### config.mk
export PLATFORM = ihp-sg13g2
export DESIGN_NAME = move_cmd_sequencer_flat
export DESIGN_NICKNAME = d
export VERILOG_FILES = /design/src/rtl/move_cmd_sequencer_pkg.sv /design/src/rtl/move_cmd_sequencer_if.sv /design/src/rtl/move_cmd_sequencer_button_debounce.sv /design/src/rtl/move_cmd_sequencer.sv /design/src/flat_wrapper.sv
export SDC_FILE = /design/constraint.sdc
export NUM_CORES = 1
export LEC_CHECK = 0
export BUFFER_PORTS_ARGS = -buffer_cell sg13g2_buf_2
export CORE_UTILIZATION = 30
export DETAILED_ROUTE_END_ITERATION = 8
export SYNTH_ARGS = -nofsm -noshare
export SYNTH_HDL_FRONTEND = slang
export SYNTH_SLANG_ARGS = --single-unit
### constraint.sdc
create_clock -name I_clk -period 3.65 [get_ports I_clk]
set_input_delay 0.73 -clock I_clk [delete_from_list [all_inputs] [get_ports I_clk]]
set_output_delay 0.73 -clock I_clk [all_outputs]
set_load 0.03 [all_outputs]
### src/rtl/move_cmd_sequencer_pkg.sv
// Shared definitions for the move command sequencer: direction codes, FSM
// state encodings and the fixed-priority press arbiter.
package move_cmd_sequencer_pkg;

  typedef enum logic [2:0] {
    DIR_NONE  = 3'd0,
    DIR_UP    = 3'd1,
    DIR_DOWN  = 3'd2,
    DIR_LEFT  = 3'd3,
    DIR_RIGHT = 3'd4
  } dir_t;

  typedef enum logic [1:0] {
    ST_IDLE  = 2'd0,
    ST_ISSUE = 2'd1,
    ST_WAIT  = 2'd2,
    ST_LOCK  = 2'd3
  } state_t;

  // Press vector bit order: [0]=up [1]=down [2]=left [3]=right.
  function automatic dir_t arb_dir(input logic [3:0] press);
    if (press[0])      return DIR_UP;
    else if (press[1]) return DIR_DOWN;
    else if (press[2]) return DIR_LEFT;
    else if (press[3]) return DIR_RIGHT;
    else               return DIR_NONE;
  endfunction

  function automatic logic multi_press(input logic [3:0] press);
    return (press & (press - 4'd1)) != 4'd0;
  endfunction

endpackage

### src/rtl/move_cmd_sequencer_if.sv
// Command bus between the move sequencer (master) and the board engine (slave).
interface move_cmd_sequencer_if;
  // Handshake: a command transfers on a clock edge where O_move_valid and
  // I_move_ready are both high. Once raised, O_move_valid and O_move_dir stay
  // unchanged until that edge; the sole exception is game-over, which may
  // withdraw the offer. I_move_done is a one-cycle pulse after the move ends.
  logic       O_move_valid;
  logic [2:0] O_move_dir;
  logic       I_move_ready;
  logic       I_move_done;

  modport master (output O_move_valid, output O_move_dir,
                  input  I_move_ready, input  I_move_done);
  modport slave  (input  O_move_valid, input  O_move_dir,
                  output I_move_ready, output I_move_done);
endinterface

### src/rtl/move_cmd_sequencer_button_debounce.sv
// One push button: 2-flop synchroniser, stability counter and rising-edge
// press pulse derived from the debounced level.
module button_debounce #(
  parameter int unsigned DEBOUNCE_CYCLES = 1_000_000
) (
  input  logic I_clk,
  input  logic I_rst,
  input  logic I_raw,
  output logic O_level,
  output logic O_press
);

  localparam int unsigned CW = (DEBOUNCE_CYCLES > 1) ? $clog2(DEBOUNCE_CYCLES) : 1;
  localparam logic [CW-1:0] CNT_LAST = CW'(DEBOUNCE_CYCLES - 1);

  logic          sync1_q, sync2_q;
  logic          stable_q, stable_d, stable_dly_q;
  logic [CW-1:0] cnt_q, cnt_d;

  // The level flips only when the counter already sits at its last value and
  // the synced input still disagrees, so a change needs DEBOUNCE_CYCLES
  // consecutive disagreeing cycles.
  always_comb begin
    stable_d = stable_q;
    cnt_d    = '0;
    if (sync2_q != stable_q) begin
      if (cnt_q == CNT_LAST) stable_d = sync2_q;
      else                   cnt_d    = cnt_q + CW'(1);
    end
  end

  always_ff @(posedge I_clk or posedge I_rst) begin
    if (I_rst) begin
      sync1_q      <= 1'b0;
      sync2_q      <= 1'b0;
      stable_q     <= 1'b0;
      stable_dly_q <= 1'b0;
      cnt_q        <= '0;
    end else begin
      sync1_q      <= I_raw;
      sync2_q      <= sync1_q;
      stable_q     <= stable_d;
      stable_dly_q <= stable_q;
      cnt_q        <= cnt_d;
    end
  end

  assign O_level = stable_q;
  assign O_press = stable_q & ~stable_dly_q;

endmodule

### src/rtl/move_cmd_sequencer.sv
// Turns four raw direction buttons into single move commands: debounce,
// priority arbitration, one-deep pending slot, handshake FSM and move counter.
module move_cmd_sequencer
  import move_cmd_sequencer_pkg::*;
#(
  parameter int unsigned DEBOUNCE_CYCLES = 1_000_000,
  parameter int unsigned CNT_W           = 16
) (
  input  logic                  I_clk,
  input  logic                  I_rst,
  input  logic                  I_up,
  input  logic                  I_down,
  input  logic                  I_left,
  input  logic                  I_right,
  input  logic                  I_gameover,
  input  logic                  I_restart,
  move_cmd_sequencer_if.master  move_bus,
  output logic [CNT_W-1:0]      O_move_count,
  output logic                  O_busy,
  output logic                  O_drop,
  output logic                  O_locked,
  output state_t                O_dbg_state,
  output logic [3:0]            O_dbg_level
);

  logic [3:0] raw, press;
  assign raw = {I_right, I_left, I_down, I_up};

  for (genvar g = 0; g < 4; g++) begin : g_btn
    button_debounce #(.DEBOUNCE_CYCLES(DEBOUNCE_CYCLES)) u_deb (
      .I_clk   (I_clk),
      .I_rst   (I_rst),
      .I_raw   (raw[g]),
      .O_level (O_dbg_level[g]),
      .O_press (press[g])
    );
  end

  state_t           state_q, state_d;
  dir_t             dir_q, dir_d;
  dir_t             pend_dir_q, pend_dir_d;
  logic             pend_full_q, pend_full_d;
  logic             drop_q, drop_d;
  logic [CNT_W-1:0] count_q, count_d;

  dir_t win;
  logic any_press, multi, accept;

  assign win       = arb_dir(press);
  assign any_press = |press;
  assign multi     = multi_press(press);
  assign accept    = (state_q == ST_ISSUE) && move_bus.I_move_ready && !I_gameover;

  always_comb begin
    state_d     = state_q;
    dir_d       = dir_q;
    pend_dir_d  = pend_dir_q;
    pend_full_d = pend_full_q;
    drop_d      = 1'b0;
    count_d     = count_q;

    if (I_restart)   count_d = '0;
    else if (accept) count_d = (count_q == '1) ? count_q : count_q + CNT_W'(1);

    if (I_gameover) begin
      state_d     = ST_LOCK;
      pend_full_d = 1'b0;
    end else begin
      case (state_q)
        ST_IDLE: begin
          if (any_press) begin
            state_d = ST_ISSUE;
            dir_d   = win;
            drop_d  = multi;
          end
        end
        ST_ISSUE, ST_WAIT: begin
          if (state_q == ST_WAIT && move_bus.I_move_done) begin
            // A finished move frees the slot first, so a same-cycle press
            // either issues directly or refills the just-emptied slot.
            if (pend_full_q) begin
              state_d     = ST_ISSUE;
              dir_d       = pend_dir_q;
              pend_full_d = any_press;
              pend_dir_d  = any_press ? win : pend_dir_q;
              drop_d      = multi;
            end else if (any_press) begin
              state_d = ST_ISSUE;
              dir_d   = win;
              drop_d  = multi;
            end else begin
              state_d = ST_IDLE;
            end
          end else begin
            if (state_q == ST_ISSUE && move_bus.I_move_ready) state_d = ST_WAIT;
            if (any_press) begin
              if (!pend_full_q) begin
                pend_full_d = 1'b1;
                pend_dir_d  = win;
                drop_d      = multi;
              end else begin
                drop_d = 1'b1;
              end
            end
          end
        end
        ST_LOCK: begin
          if (I_restart) state_d = ST_IDLE;
        end
        default: state_d = ST_IDLE;
      endcase
    end
  end

  always_ff @(posedge I_clk or posedge I_rst) begin
    if (I_rst) begin
      state_q     <= ST_IDLE;
      dir_q       <= DIR_NONE;
      pend_dir_q  <= DIR_NONE;
      pend_full_q <= 1'b0;
      drop_q      <= 1'b0;
      count_q     <= '0;
    end else begin
      state_q     <= state_d;
      dir_q       <= dir_d;
      pend_dir_q  <= pend_dir_d;
      pend_full_q <= pend_full_d;
      drop_q      <= drop_d;
      count_q     <= count_d;
    end
  end

  assign move_bus.O_move_valid = (state_q == ST_ISSUE);
  assign move_bus.O_move_dir   = (state_q == ST_ISSUE) ? dir_q : DIR_NONE;
  assign O_move_count          = count_q;
  assign O_busy                = (state_q == ST_ISSUE) || (state_q == ST_WAIT);
  assign O_drop                = drop_q;
  assign O_locked              = (state_q == ST_LOCK);
  assign O_dbg_state           = state_q;

endmodule
### src/flat_wrapper.sv
// flat-port wrapper written by rule: the top's interface ports become plain ports
module move_cmd_sequencer_flat import move_cmd_sequencer_pkg::*;
#(
  parameter int unsigned DEBOUNCE_CYCLES = 1_000_000,
  parameter int unsigned CNT_W           = 16
)
  (I_clk, I_rst, I_up, I_down, I_left, I_right, I_gameover, I_restart, O_move_count, O_busy, O_drop, O_locked, O_dbg_state, O_dbg_level, move_bus_O_move_valid, move_bus_O_move_dir, move_bus_I_move_ready, move_bus_I_move_done);
  move_cmd_sequencer_if move_bus_i ();
  input  logic I_clk;
  input  logic I_rst;
  input  logic I_up;
  input  logic I_down;
  input  logic I_left;
  input  logic I_right;
  input  logic I_gameover;
  input  logic I_restart;
  output logic [CNT_W-1:0] O_move_count;
  output logic O_busy;
  output logic O_drop;
  output logic O_locked;
  output state_t O_dbg_state;
  output logic [3:0] O_dbg_level;
  output wire logic [$bits(move_bus_i.O_move_valid)-1:0] move_bus_O_move_valid;
  output wire logic [$bits(move_bus_i.O_move_dir)-1:0] move_bus_O_move_dir;
  input wire logic [$bits(move_bus_i.I_move_ready)-1:0] move_bus_I_move_ready;
  input wire logic [$bits(move_bus_i.I_move_done)-1:0] move_bus_I_move_done;
  assign move_bus_O_move_valid = move_bus_i.O_move_valid;
  assign move_bus_O_move_dir = move_bus_i.O_move_dir;
  assign move_bus_i.I_move_ready = move_bus_I_move_ready;
  assign move_bus_i.I_move_done = move_bus_I_move_done;
  move_cmd_sequencer #(.DEBOUNCE_CYCLES(DEBOUNCE_CYCLES), .CNT_W(CNT_W)) u_core (.I_clk(I_clk), .I_rst(I_rst), .I_up(I_up), .I_down(I_down), .I_left(I_left), .I_right(I_right), .I_gameover(I_gameover), .I_restart(I_restart), .move_bus(move_bus_i), .O_move_count(O_move_count), .O_busy(O_busy), .O_drop(O_drop), .O_locked(O_locked), .O_dbg_state(O_dbg_state), .O_dbg_level(O_dbg_level));
endmodule
==> summary.md, run 1 <==
| Metric | Value |
|---|---|
| Critical Path Fanout Max | `5` |
| Mapped Cells | `~600` |
| Post-CTS Setup Bufs | `0` |
| DR iter-0 viols | `around 160` |
| Row count | `50` |
| Antenna Cells | `0` |
| Final WL | `~17 mm` |
| R2R cell count | `5` |
| Post-synthesis compound-gate area fraction | `~3.2%` |
| Crit end category | `output port` |
| Hold path cells | `0` |
| Xor/xnor share of the synthesized area | `a little under an eighth` |
| Dpl cells | `between 600 and 700` |
| Cell taking the most area after synthesis | `dfrbpq_1` |
| Antenna violations before repair | `0` |
| Fillcell total | `about 2,200` |
| Status | `finished, violations left` |
| Grt Metal3 use | `7.135%` |
| Latest clock arrival within the worst-skew pair | `approximately 0.36 ns` |
| R2R Path End | `u_core.g_btn[0].u_deb.cnt_q[19]` |
| Min-delay src | `u_core.g_btn[1].u_deb.sync1_q` |
| PD cells | `a little under 300 nW/um^2` |
| Mux cell area share after synthesis | `under 10%` |
| Fin Setup TNS | `0 ns` |
| Crit path DAT | `approximately 1.1 ns` |
| All-Layer GR Usage | `under 10%` |
| Max_cap viols | `0` |
| Cell Area, Synth | `between 10,000 and 15,000 um^2` |
| Max-fanout violation count | `1` |
| Area delta synth->final | `16.47%` |
| Clk_skew | `0.006061 ns` |
| WL per Instance | `23.76 um` |
| Final setup vio count | `0` |
| Floorplan Core Area | `~36,000 um^2` |
| Hold Path End | `u_core.g_btn[1].u_deb.sync2_q` |
| Mapped Nets | `~600` |
| Initial Util | `a little over 30%` |
| # resized after CTS | `0` |
| Tap cells | `0` |
| Vias in the first global route | `4,416` |
| Total grt overflow | `0` |
| GP Congestion | `0.4531` |
| Yosys warning total | `1` |
| Number of port buffers | `38` |
| Via/cell ratio | `roughly 6` |
| H-tree depth | `5` |
| Die Y | `roughly 230 um` |
| Reg-to-reg critical path startpoint | `u_core.g_btn[0].u_deb.cnt_q[0]` |
| Drt drc | `0` |
| Global-route wire length before repair | `about 27 mm` |
| Final period util | `between 50% and 60%` |
| Max Slew Vio Count | `0` |
| Commonest cells post-synth | `122 x dfrbpq_1, 98 x nor2_1, 44 x xnor2_1` |
| WP data required | `2.92 ns` |
| Worst Tran Pin Value | `0.4132 ns` |
| Sequential-to-total area share from yosys stat | `54.86%` |
| Min Tclk post-route | `~1.9 ns` |
| Leakage | `roughly 1500 nW` |
| Reg2Reg Setup Slack | `just over 2 ns` |
| Post-Layout Cell Count | `696` |
| Largest net degree at the start of global routing | `17` |
| Violated checks | `fanout limit` |
| Final hold vios | `0` |
| Hold_ws | `about 0.19 ns` |
| Most common cell in the netlist | `dfrbpq_1` |
| Worst ir drop on vdd | `about 0.0066 V` |
| Main synth FF type | `dfrbpq_1` |
| Drt pass-1 iters | `4` |
| NumNets Final | `roughly 700` |
| Via Count | `between 4,000 and 5,000` |
| Simple-Gate Fraction of Synth Area | `around a quarter` |
| RSZ-0062 raised after global routing | `no` |
| CTS hold repair buffers | `0` |
| Layout Utilization | `35.32%` |
| Worst setup SP type | `flop` |
| Die width | `about 230 um` |
| Final ANT Viol Nets | `0` |
| Top cell type's share of synthesized area | `a little over half` |
| Clk sink count | `122` |
| Clk slew on worst S/H paths | `approximately 0.03 ns` |
| Metal4 Use GR | `0%` |
| Grt peak-use layer | `Metal2` |
| DP HPWL | `approximately 12 mm` |
| F_max | `around 540 MHz` |
| Share of layout cells above drive strength 1 | `roughly 15%` |
| Count of different cell masters after synthesis | `34` |
| Mean post-synth cell area | `between 15 and 20 um^2` |
| Clk Tree Root Cell | `buf_8` |
| Main combinational cell family by area after synthesis | `simple AND/OR/NAND/NOR gates` |
| Worst hold path type | `reg -> reg` |
| Rel. slew slack | `about 84%` |
| Die area | `50,880 um^2` |
| CTS tree | `done` |
| Seq cells post-synth | `122` |
| CP Class | `reg -> out` |
| Largest cells by area after synthesis | `dfrbpq_1 55%, nor2_1 6.5%, xnor2_1 5.9%, xor2_1 5.7%, nand4_1 2.8%` |
| Deepest clock path buffer count | `3` |
| Reg area | `~6000 um^2` |
| # IOs | `39` |
| Metal2 Resource Use GR | `between 10% and 20%` |
| TritonCTS Buffers | `approximately 50` |
| Multi-input logic area | `~4400 um^2` |
-- layout by cell type, fill, tap and decap left out, types with 10 or more instances in the layout --
master,count
nor3_1,16
and4_1,11
buf_2,38
nor2_1,98
buf_1,32
and2_1,13
buf_8,33
nand2_1,32
inv_1,36
buf_16,16
nand4_1,28
dfrbpq_1,122
a21oi_1,16
xnor2_1,44
nand2b_1,11
xor2_1,43
and3_1,10
nor4_1,11
nand3_1,29
-- critical path, cell delays in order (launching register included) --
cell,delay [ns]
dfrbpq_1,0.21
nand2b_1,0.15
inv_1,0.17
and2_1,0.13
buf_2,0.11
-- where the power goes --
group,internal [W],switching (W),total [W]
Combinational,0.0000257,0.0000545,0.0000802
Clock,0.00130,0.000512,0.00181
Sequential,0.00183,0.0000114,0.00184
-- worst max-delay path by stage --
| stage | endpoint | slack, ns | from |
|---|---|---|---|
| after floorplan | u_core.O_dbg_state[0] | 0.62 | I_rst |
| after global placement | u_core.g_btn[1].u_deb.cnt_q[12] | 1.81 | I_rst |
| after detailed placement | u_core.O_move_count[10] | 1.79 | I_rst |
| after CTS | move_bus_O_move_dir[0] | 1.76 | u_core.O_dbg_state[1] |
| after global routing | move_bus_O_move_dir[0] | 1.69 | u_core.O_dbg_state[1] |
| final | move_bus_O_move_dir[2] | 1.78 | u_core.O_dbg_state[1] |
-- cells by family (layout without fill, tap and decap cells) --
logic type / after synthesis / after routing
multiplexers: 9 / 9
buffers and inverters: 61 / 155
flip-flops: 122 / 122
AND/OR/NAND/NOR: 288 / 288
XOR/XNOR: 87 / 87
AO/OA/AOI/OAI: 35 / 35
-- layer usage --
layer	wire, um	vias to the layer above	part of all wire, %
Metal5	0	-	0
Metal3	7083	22	43
Metal4	129	0	0.78
Metal1	-	2300	-
Metal2	9325	1840	56
-- state kept, by name (all words and copies together), names as in the netlist --
register / count
u_core.O_dbg_state: 2
u_core.O_drop: 1
u_core.O_move_count: 16
u_core.dir_q: 3
u_core.g_btn.u_deb.O_level: 4
u_core.g_btn.u_deb.cnt_q: 80
u_core.g_btn.u_deb.stable_dly_q: 4
u_core.g_btn.u_deb.sync1_q: 4
u_core.g_btn.u_deb.sync2_q: 4
u_core.pend_dir_q: 3
u_core.pend_full_q: 1
-- cell type report --
class / instances / share of cell area [%]
inverter: 30 / 1.287
clock inverter: 6 / 0.2574
clock buffer: 49 / 11.85
multi-input combinational: 419 / 34.96
sequential: 122 / 47.10
timing repair buffer: 70 / 4.547
-- through the flow --
stage	setup slack [ns]	total power (W)	area, um^2
CTS	1.758	0.003758	12690
finish	1.784	0.003733	12690
detailed placement	1.789	0.001934	11150
global placement	1.813	0.001934	11150
global route	1.691	0.003836	12690
floorplan	0.6233	0.001918	10900
Note: power is estimated with default switching activity, not from simulation.
==> run 2, diff against run 1 <==
Settings changed: ABC_AREA set to 1.
Clock period 3.65 ns to 1.6 ns, I/O delays scaled along.
==> summary.md, run 2 <==
| Metric | Value |
|---|---|
| Post-Layout Cell Count | `786 (+13%)` |
| Most common cell in the netlist | `dfrbpq_1` |
| Leakage | `1365 nW (-11%)` |
| Rel. slew slack | `90.94% (+7.4 points)` |
| Max Slew Vio Count | `0 (unchanged)` |
| # IOs | `39 (unchanged)` |
| CP Class | `reg -> reg` |
| Reg power frac | `48.3% (-1.0 points)` |
| NumNets Final | `792 (+13%)` |
| Dpl cells | `713 (+11%)` |
| GP Congestion | `0.4520 (-0.24%)` |
| Most frequent cells in the layout | `117 x nor2_1, 116 x dfrbpq_1, 103 x inv_1` |
| Final hold vios | `0 (unchanged)` |
| PD cells | `697.2 nW/um^2 (+140%)` |
| Top reg by flops | `u_core.g_btn.u_deb.cnt_q` |
| Clk slew on worst S/H paths | `0.02 ns (about the same)` |
| Fin Setup TNS | `-0.01309 ns (-0.01309 ns)` |
| Clk Tree Root Cell | `buf_8` |
| Cell taking the most area after synthesis | `dfrbpq_1` |
| Part of the power in the clock network | `46.8% (-1.8 points)` |
| Worst hold path type | `in -> reg` |
| Worst ir drop on vdd | `0.01082 V (+65%)` |
| Commonest non-fill, non-tap cell in the layout | `nor2_1` |
| Main synth FF type | `dfrbpq_1` |
| Int Power | `0.007292 W (+130%)` |
| Sequential-to-total area share from yosys stat | `58.76% (+3.9 points)` |
| Largest net degree at the start of global routing | `17 (unchanged)` |
| Die Y | `219.1 um (-2.9%)` |
| Cell Area, Synth | `10,170 um^2 (-6.6%)` |
| H-tree depth | `5 (unchanged)` |
| Deepest clock path buffer count | `3 (unchanged)` |
| Antenna violations before repair | `0 (unchanged)` |
| Row count | `48 (-4.0%)` |
| Number of port buffers | `38 (unchanged)` |
| Mapped Nets | `642 (+4.9%)` |
| Initial Util | `30.49% (+0.17 points)` |
| Tap cells | `0 (unchanged)` |
| TritonCTS Buffers | `49 (unchanged)` |
| Total power | `0.008770 W (+130%)` |
| All-Layer GR Usage | `4.415% (-0.039 points)` |
| Die width | `219.1 um (-2.9%)` |
| Critical Path Fanout Max | `5 (unchanged)` |
| Global-route wire length before repair | `25.37 mm (-5.8%)` |
| Max_cap viols | `0 (unchanged)` |
| Floorplan Core Area | `33,360 um^2 (-7.2%)` |
| Status | `finished, violations left` |
| Layout Utilization | `37.71% (+2.4 points)` |
| Worst Tran Pin Value | `0.2271 ns (-0.1862 ns)` |
| CTS tree | `done` |
| Net Sw Frac | `16.83% (+1.4 points)` |
| Share of layout cells above drive strength 1 | `18.32% (+3.8 points)` |
| Min Tclk post-route | `1.613 ns` |
| DP HPWL | `11.28 mm (-5.7%)` |
| Violated checks | `fanout limit, setup timing` |
| CTS hold repair buffers | `0 (unchanged)` |
| Latest clock arrival within the worst-skew pair | `0.37 ns (about the same)` |
| Mean post-synth cell area | `16.09 um^2 (-11%)` |
| Comb pwr share | `4.9% (+2.8 points)` |
| Via Count | `4,381 (+5.3%)` |
| Antenna Cells | `0 (unchanged)` |
| Largest cells by area after synthesis | `dfrbpq_1 59%, nor2_1 8.5%, nor3_1 6.5%, inv_1 5.4%, nand2_1 4.3%` |
| Die area | `48,020 um^2 (-5.6%)` |
| WP data required | `1.83 ns (-1.09 ns)` |
| Seq cells post-synth | `122 (unchanged)` |
| Crit end category | `flop` |
| Metal3 wire length | `6.802 mm (-4.0%)` |
| Final period util | `100.8%` |
| Commonest cells post-synth | `122 x dfrbpq_1, 119 x nor2_1, 101 x inv_1` |
| DR iter-0 viols | `148 (-5.1%)` |
| Area delta synth->final | `23.65%` |
| Crit path DAT | `1.84 ns (+0.70 ns)` |
| Pre-CTS setup slack | `0.02449 ns (-1.764 ns)` |
| Mapped Cells | `632 (+5.0%)` |
| Drt pass-1 iters | `4 (unchanged)` |
| Final WL | `15.77 mm (-4.6%)` |
| Final ANT Viol Nets | `0 (unchanged)` |
| Final setup vio count | `1 (+1)` |
| Via/cell ratio | `5.574 (-6.8%)` |
| Worst setup SP type | `flop` |
| Largest register FFs | `80 (unchanged)` |
| Vias in the first global route | `4,419 (+0.068%)` |
| Yosys warning total | `1 (unchanged)` |
| F_max | `619.9 MHz` |
| Switching power | `0.001476 W (+160%)` |
| WL per Instance | `20.06 um (-16%)` |
| Max-fanout violation count | `1 (unchanged)` |
| Metal2 wire length | `8.857 mm (-5.0%)` |
| Setup ws final | `-0.01309 ns (-1.798 ns)` |
| Total grt overflow | `0 (unchanged)` |
| Top cell type's share of synthesized area | `58.76% (+3.9 points)` |
| Drt drc | `0 (unchanged)` |
| RSZ-0062 raised after global routing | `yes` |
| Clk sink count | `122 (unchanged)` |
| Metal4 routed WL | `110 um (-15%)` |
| Clk_skew | `0.01500 ns (+0.008944 ns)` |
| Count of different cell masters after synthesis | `24 (-29%)` |
## run 2: cell types whose count changed after synthesis, sizes merged, moves of 11 or more
cell / change
inv: +71
nand2: +36
xor2: -39
nand3: -11
buf: -21
o21ai: +14
nor3: +67
nor2: +21
xnor2: -44
nand4: -17
## run 2: worst paths after layout
path                                           startpoint                               to  slack (ns)  cells after the start
setup / recovery           u_core.g_btn[1].u_deb.cnt_q[2]  u_core.g_btn[1].u_deb.cnt_q[18]       -0.01                     14
hold reg to reg             u_core.g_btn[2].u_deb.sync1_q    u_core.g_btn[2].u_deb.sync2_q        0.19                      0
hold / removal                                     I_down    u_core.g_btn[1].u_deb.sync1_q        0.05                      1
max in group asynchronous                           I_rst   u_core.g_btn[1].u_deb.cnt_q[6]        0.91                      4
min in group asynchronous                           I_rst  u_core.g_btn[3].u_deb.cnt_q[14]        0.23                      2
setup reg to reg           u_core.g_btn[1].u_deb.cnt_q[2]  u_core.g_btn[1].u_deb.cnt_q[18]       -0.01                     14
## run 2: critical path, cell delays in order, from the launching register on
cell,delay (ns)
dfrbpq_1,0.18
nand3_1,0.13
nor3_2,0.16
nand2_2,0.08
nor2b_2,0.08
nand2_2,0.07
nor2b_2,0.08
nand2_2,0.06
nor2b_2,0.06
nand3_1,0.12
nor3_2,0.19
nand3b_1,0.14
nand2_1,0.05
nand2_1,0.05
nor2_1,0.04
## run 2: cell type report
type | count | area [um^2]
Multi-Input combinational cell | 399 | 3629
Clock buffer | 49 | 1504
Clock inverter | 6 | 32.66
Inverter | 101 | 557.0
Sequential cell | 122 | 5988
Fill cell | 2110 | 20780
Timing Repair Buffer | 109 | 867.3
## run 2: cells by family (layout without fill, tap and decap cells)
kind of cell / count (synthesis) / count (layout) / share of synthesized area (%)
and+or+nand+nor: 347 / 347 / 29.90
buffers and inverters: 111 / 265 / 6.118
xor gates and xnor gates: 4 / 4 / 0.5708
DFF: 122 / 122 / 58.76
muxes: 4 / 4 / 0.7135
AOI/OAI and AO/OA: 44 / 44 / 3.942
## run 2: power groups by stage
stage	Combinational, W	Clock [W]	Sequential (W)
floorplan	0.000256	0	0.00428
global placement	0.000428	0	0.00426
detailed placement	0.000432	0	0.00426
CTS	0.000436	0.00414	0.00423
global route	0.000484	0.00430	0.00424
finish	0.000432	0.00410	0.00423
## run 2: metal layers
metal | share of wire, % | track usage (%)
Metal2 | 56 | 10.76
Metal3 | 43 | 7.245
Metal4 | 0.70 | 0
Metal5 | 0 | 0
## run 2: per-stage QoR
step / instance area [um^2] / hold slack [ns]
CTS: 12370 / 0.03430
floorplan: 10170 / 0.1836
global route: 12580 / 0.02493
finish: 12580 / 0.05035
global placement: 10840 / 0.1853
detailed placement: 10840 / 0.1881
## run 2: timing repair
item                                    in CTS  in global routing
endpoints found under the setup margin       0                 32
setup buffers                                0                 18
resized for setup                            0                 21
==> run 3, diff against run 2 <==
Clock period 1.6 ns to 1.59 ns, I/O delays scaled along.
==> summary.md, run 3 (synthesis gave the netlist of run 2 again) <==
| Metric | Value |
|---|---|
| Commonest non-fill, non-tap cell in the layout | `nor2_1` |
| Drt drc | `0 (unchanged)` |
| Min-delay src | `I_left` |
| Via/cell ratio | `5.677 (+1.9%)` |
| Reg power frac | `48.3% (about the same)` |
| GP Congestion | `0.4515 (-0.11%)` |
| TritonCTS Buffers | `49 (unchanged)` |
| Most frequent cells in the layout | `115 x nor2_1, 112 x dfrbpq_1, 105 x inv_1` |
| Hold Path End | `u_core.g_btn[2].u_deb.sync1_q` |
| Antenna violations before repair | `0 (unchanged)` |
| Worst setup SP type | `flop` |
| Clk_skew | `0.01305 ns (-0.001958 ns)` |
| Latest clock arrival within the worst-skew pair | `0.37 ns (about the same)` |
| F_max | `637.9 MHz (+2.9%)` |
| WP data required | `1.81 ns (-0.02 ns)` |
| RSZ-0062 raised after global routing | `yes` |
| Reg-to-reg critical path startpoint | `u_core.g_btn[1].u_deb.cnt_q[1]` |
| Critical path, cell by cell | `nand3_1, nor3_2, nand2_2, nor2b_2, nand2_2, nor2b_2, nand2_2, nor2b_2, nand3_1, nor3_2, buf_1, nand4_1, a21oi_1` |
| CP startpoint | `u_core.g_btn[1].u_deb.cnt_q[1]` |
| PD cells | `697.1 nW/um^2 (about the same)` |
| Die area | `48,020 um^2 (unchanged)` |
| Deepest clock path buffer count | `3 (unchanged)` |
| Largest register FFs | `80 (unchanged)` |
| Dpl cells | `715 (+0.28%)` |
| Clk sink count | `122 (unchanged)` |
| Violated checks | `fanout limit` |
| Antenna Cells | `0 (unchanged)` |
| Drt pass-1 iters | `4 (unchanged)` |
| Switching power | `0.001476 W (about the same)` |
| Comb pwr share | `4.9% (about the same)` |
| Vias in the first global route | `4,412 (-0.16%)` |
| Global-route wire length before repair | `25.72 mm (+1.4%)` |
| Worst hold path type | `in -> reg` |
| CTS tree | `done` |
| Area delta synth->final | `24.35%` |
| Min Tclk post-route | `1.568 ns (-0.04537 ns)` |
| Part of the power in the clock network | `46.8% (about the same)` |
| CTS hold repair buffers | `0 (unchanged)` |
| Post-Layout Cell Count | `793 (+0.89%)` |
| Reg2Reg Setup Slack | `0.02 ns (+0.04 ns)` |
| Net Sw Frac | `16.74% (-0.092 points)` |
| Critical Path Fanout Max | `5 (unchanged)` |
| Die width | `219.1 um (unchanged)` |
| WL per Instance | `20.11 um (+0.24%)` |
| Clk slew on worst S/H paths | `0.02 ns (about the same)` |
| Leakage | `1369 nW (+0.24%)` |
| Initial Util | `30.49% (unchanged)` |
| Worst ir drop on vdd | `0.01725 V (+59%)` |
| # IOs | `39 (unchanged)` |
| DP HPWL | `11.52 mm (+2.1%)` |
| H-tree depth | `5 (unchanged)` |
| Largest net degree at the start of global routing | `17 (unchanged)` |
| CP max stage delay | `0.19 ns (about the same)` |
| Worst Tran Pin Value | `0.2353 ns (+0.008194 ns)` |
| Hold path cells | `1 (unchanged)` |
| Max-fanout violation count | `1 (unchanged)` |
| Crit end category | `flop` |
| Final setup vio count | `0 (-1)` |
| Final hold vios | `0 (unchanged)` |
| Max_cap viols | `0 (unchanged)` |
| Top reg by flops | `u_core.g_btn.u_deb.cnt_q` |
| R2R cell count | `13 (-1)` |
| Floorplan Core Area | `33,360 um^2 (unchanged)` |
| Worst path slowest cell | `dfrbpq_2` |
| Layout Utilization | `37.92% (+0.21 points)` |
| Final WL | `15.95 mm (+1.1%)` |
| DR iter-0 viols | `141 (-4.7%)` |
| Final ANT Viol Nets | `0 (unchanged)` |
| Clk Tree Root Cell | `buf_8` |
| Total grt overflow | `0 (unchanged)` |
| Status | `finished, violations left` |
| R2R Path End | `u_core.g_btn[1].u_deb.cnt_q[19]` |
| Rel. slew slack | `90.62% (-0.33 points)` |
| Die Y | `219.1 um (unchanged)` |
| Tap cells | `0 (unchanged)` |
| Share of layout cells above drive strength 1 | `18.66% (+0.34 points)` |
| Number of port buffers | `38 (unchanged)` |
| Crit path DAT | `1.79 ns (-0.05 ns)` |
| All-Layer GR Usage | `4.496% (+0.081 points)` |
| Final period util | `98.60% (-2.2 points)` |
| Row count | `48 (unchanged)` |
| NumNets Final | `799 (+0.88%)` |
| Int Power | `0.007340 W (+0.66%)` |
| Max Slew Vio Count | `0 (unchanged)` |
| CP Class | `reg -> reg` |
| Via Count | `4,502 (+2.8%)` |
-- run 3: cell count changes in the layout (fill, tap and decap cells not counted), sizes merged --
cell	delta
buf	+7
-- run 3: how the worst max path moves through the flow --
stage | to | depth (start not counted) | slack [ns]
after detailed placement | u_core.O_move_count[14] | 11 | 0.004
after CTS | u_core.g_btn[1].u_deb.cnt_q[16] | 14 | 0.02
after global routing | u_core.g_btn[1].u_deb.cnt_q[16] | 14 | -0.21
final | u_core.g_btn[1].u_deb.cnt_q[19] | 13 | 0.02
after global placement | u_core.O_move_count[14] | 11 | 0.04
after floorplan | u_core.g_btn[2].u_deb.cnt_q[19] | 11 | 0.03
-- run 3: power by group through the flow --
stage               registers, W  clock network [W]  logic (W)
floorplan                0.00430                  0   0.000258
global placement         0.00428                  0   0.000435
detailed placement       0.00429                  0   0.000437
CTS                      0.00426            0.00417   0.000440
global route             0.00426            0.00434   0.000485
finish                   0.00426            0.00412   0.000433
-- run 3: metrics by stage --
step	hold slack, ns	setup TNS [ns]	area, um^2	setup WS [ns]	total power [W]
floorplan	0.1836	0	10180	0.03474	0.004562
global placement	0.1876	0	10860	0.04379	0.004719
detailed placement	0.1879	0	10860	0.003926	0.004723
CTS	0.02075	0	12400	0.01619	0.008869
global route	0.01215	-1.553	12650	-0.2106	0.009089
finish	0.04458	0	12650	0.02228	0.008817
-- run 3: layout make-up --
type                       instances  area, um^2
sequential                       122        5995
fill                            2089       20710
multi-input combinational        399        3638
clock buffer                      49        1504
timing repair buffer             116       921.7
clock inverter                     6       32.66
inverter                         101       557.0
-- run 3: timing repair --
action                     in CTS  in global routing
setup endpoints to repair       1                 23
pin swaps                       0                 18
gates resized for setup         1                 25
setup buffers                   0                 23
-- run 3: critical path, delay by kind of cell, from the launching register on --
family | cells | cell delay (ns)
compound gates | 1 | 0.09
buf+inv | 1 | 0.11
flops | 1 | 0.19
simple gates | 11 | 1.04
-- run 3: per-layer routing --
metal / track usage [%] / part of all wire (%) / wire [um] / up-vias
Metal5: 0 / 0 / 0 / -
Metal4: 0 / 2.2 / 346 / 0
Metal3: 7.159 / 43 / 6851 / 55
Metal2: 11.24 / 55 / 8752 / 1985
Metal1: - / - / - / 2462
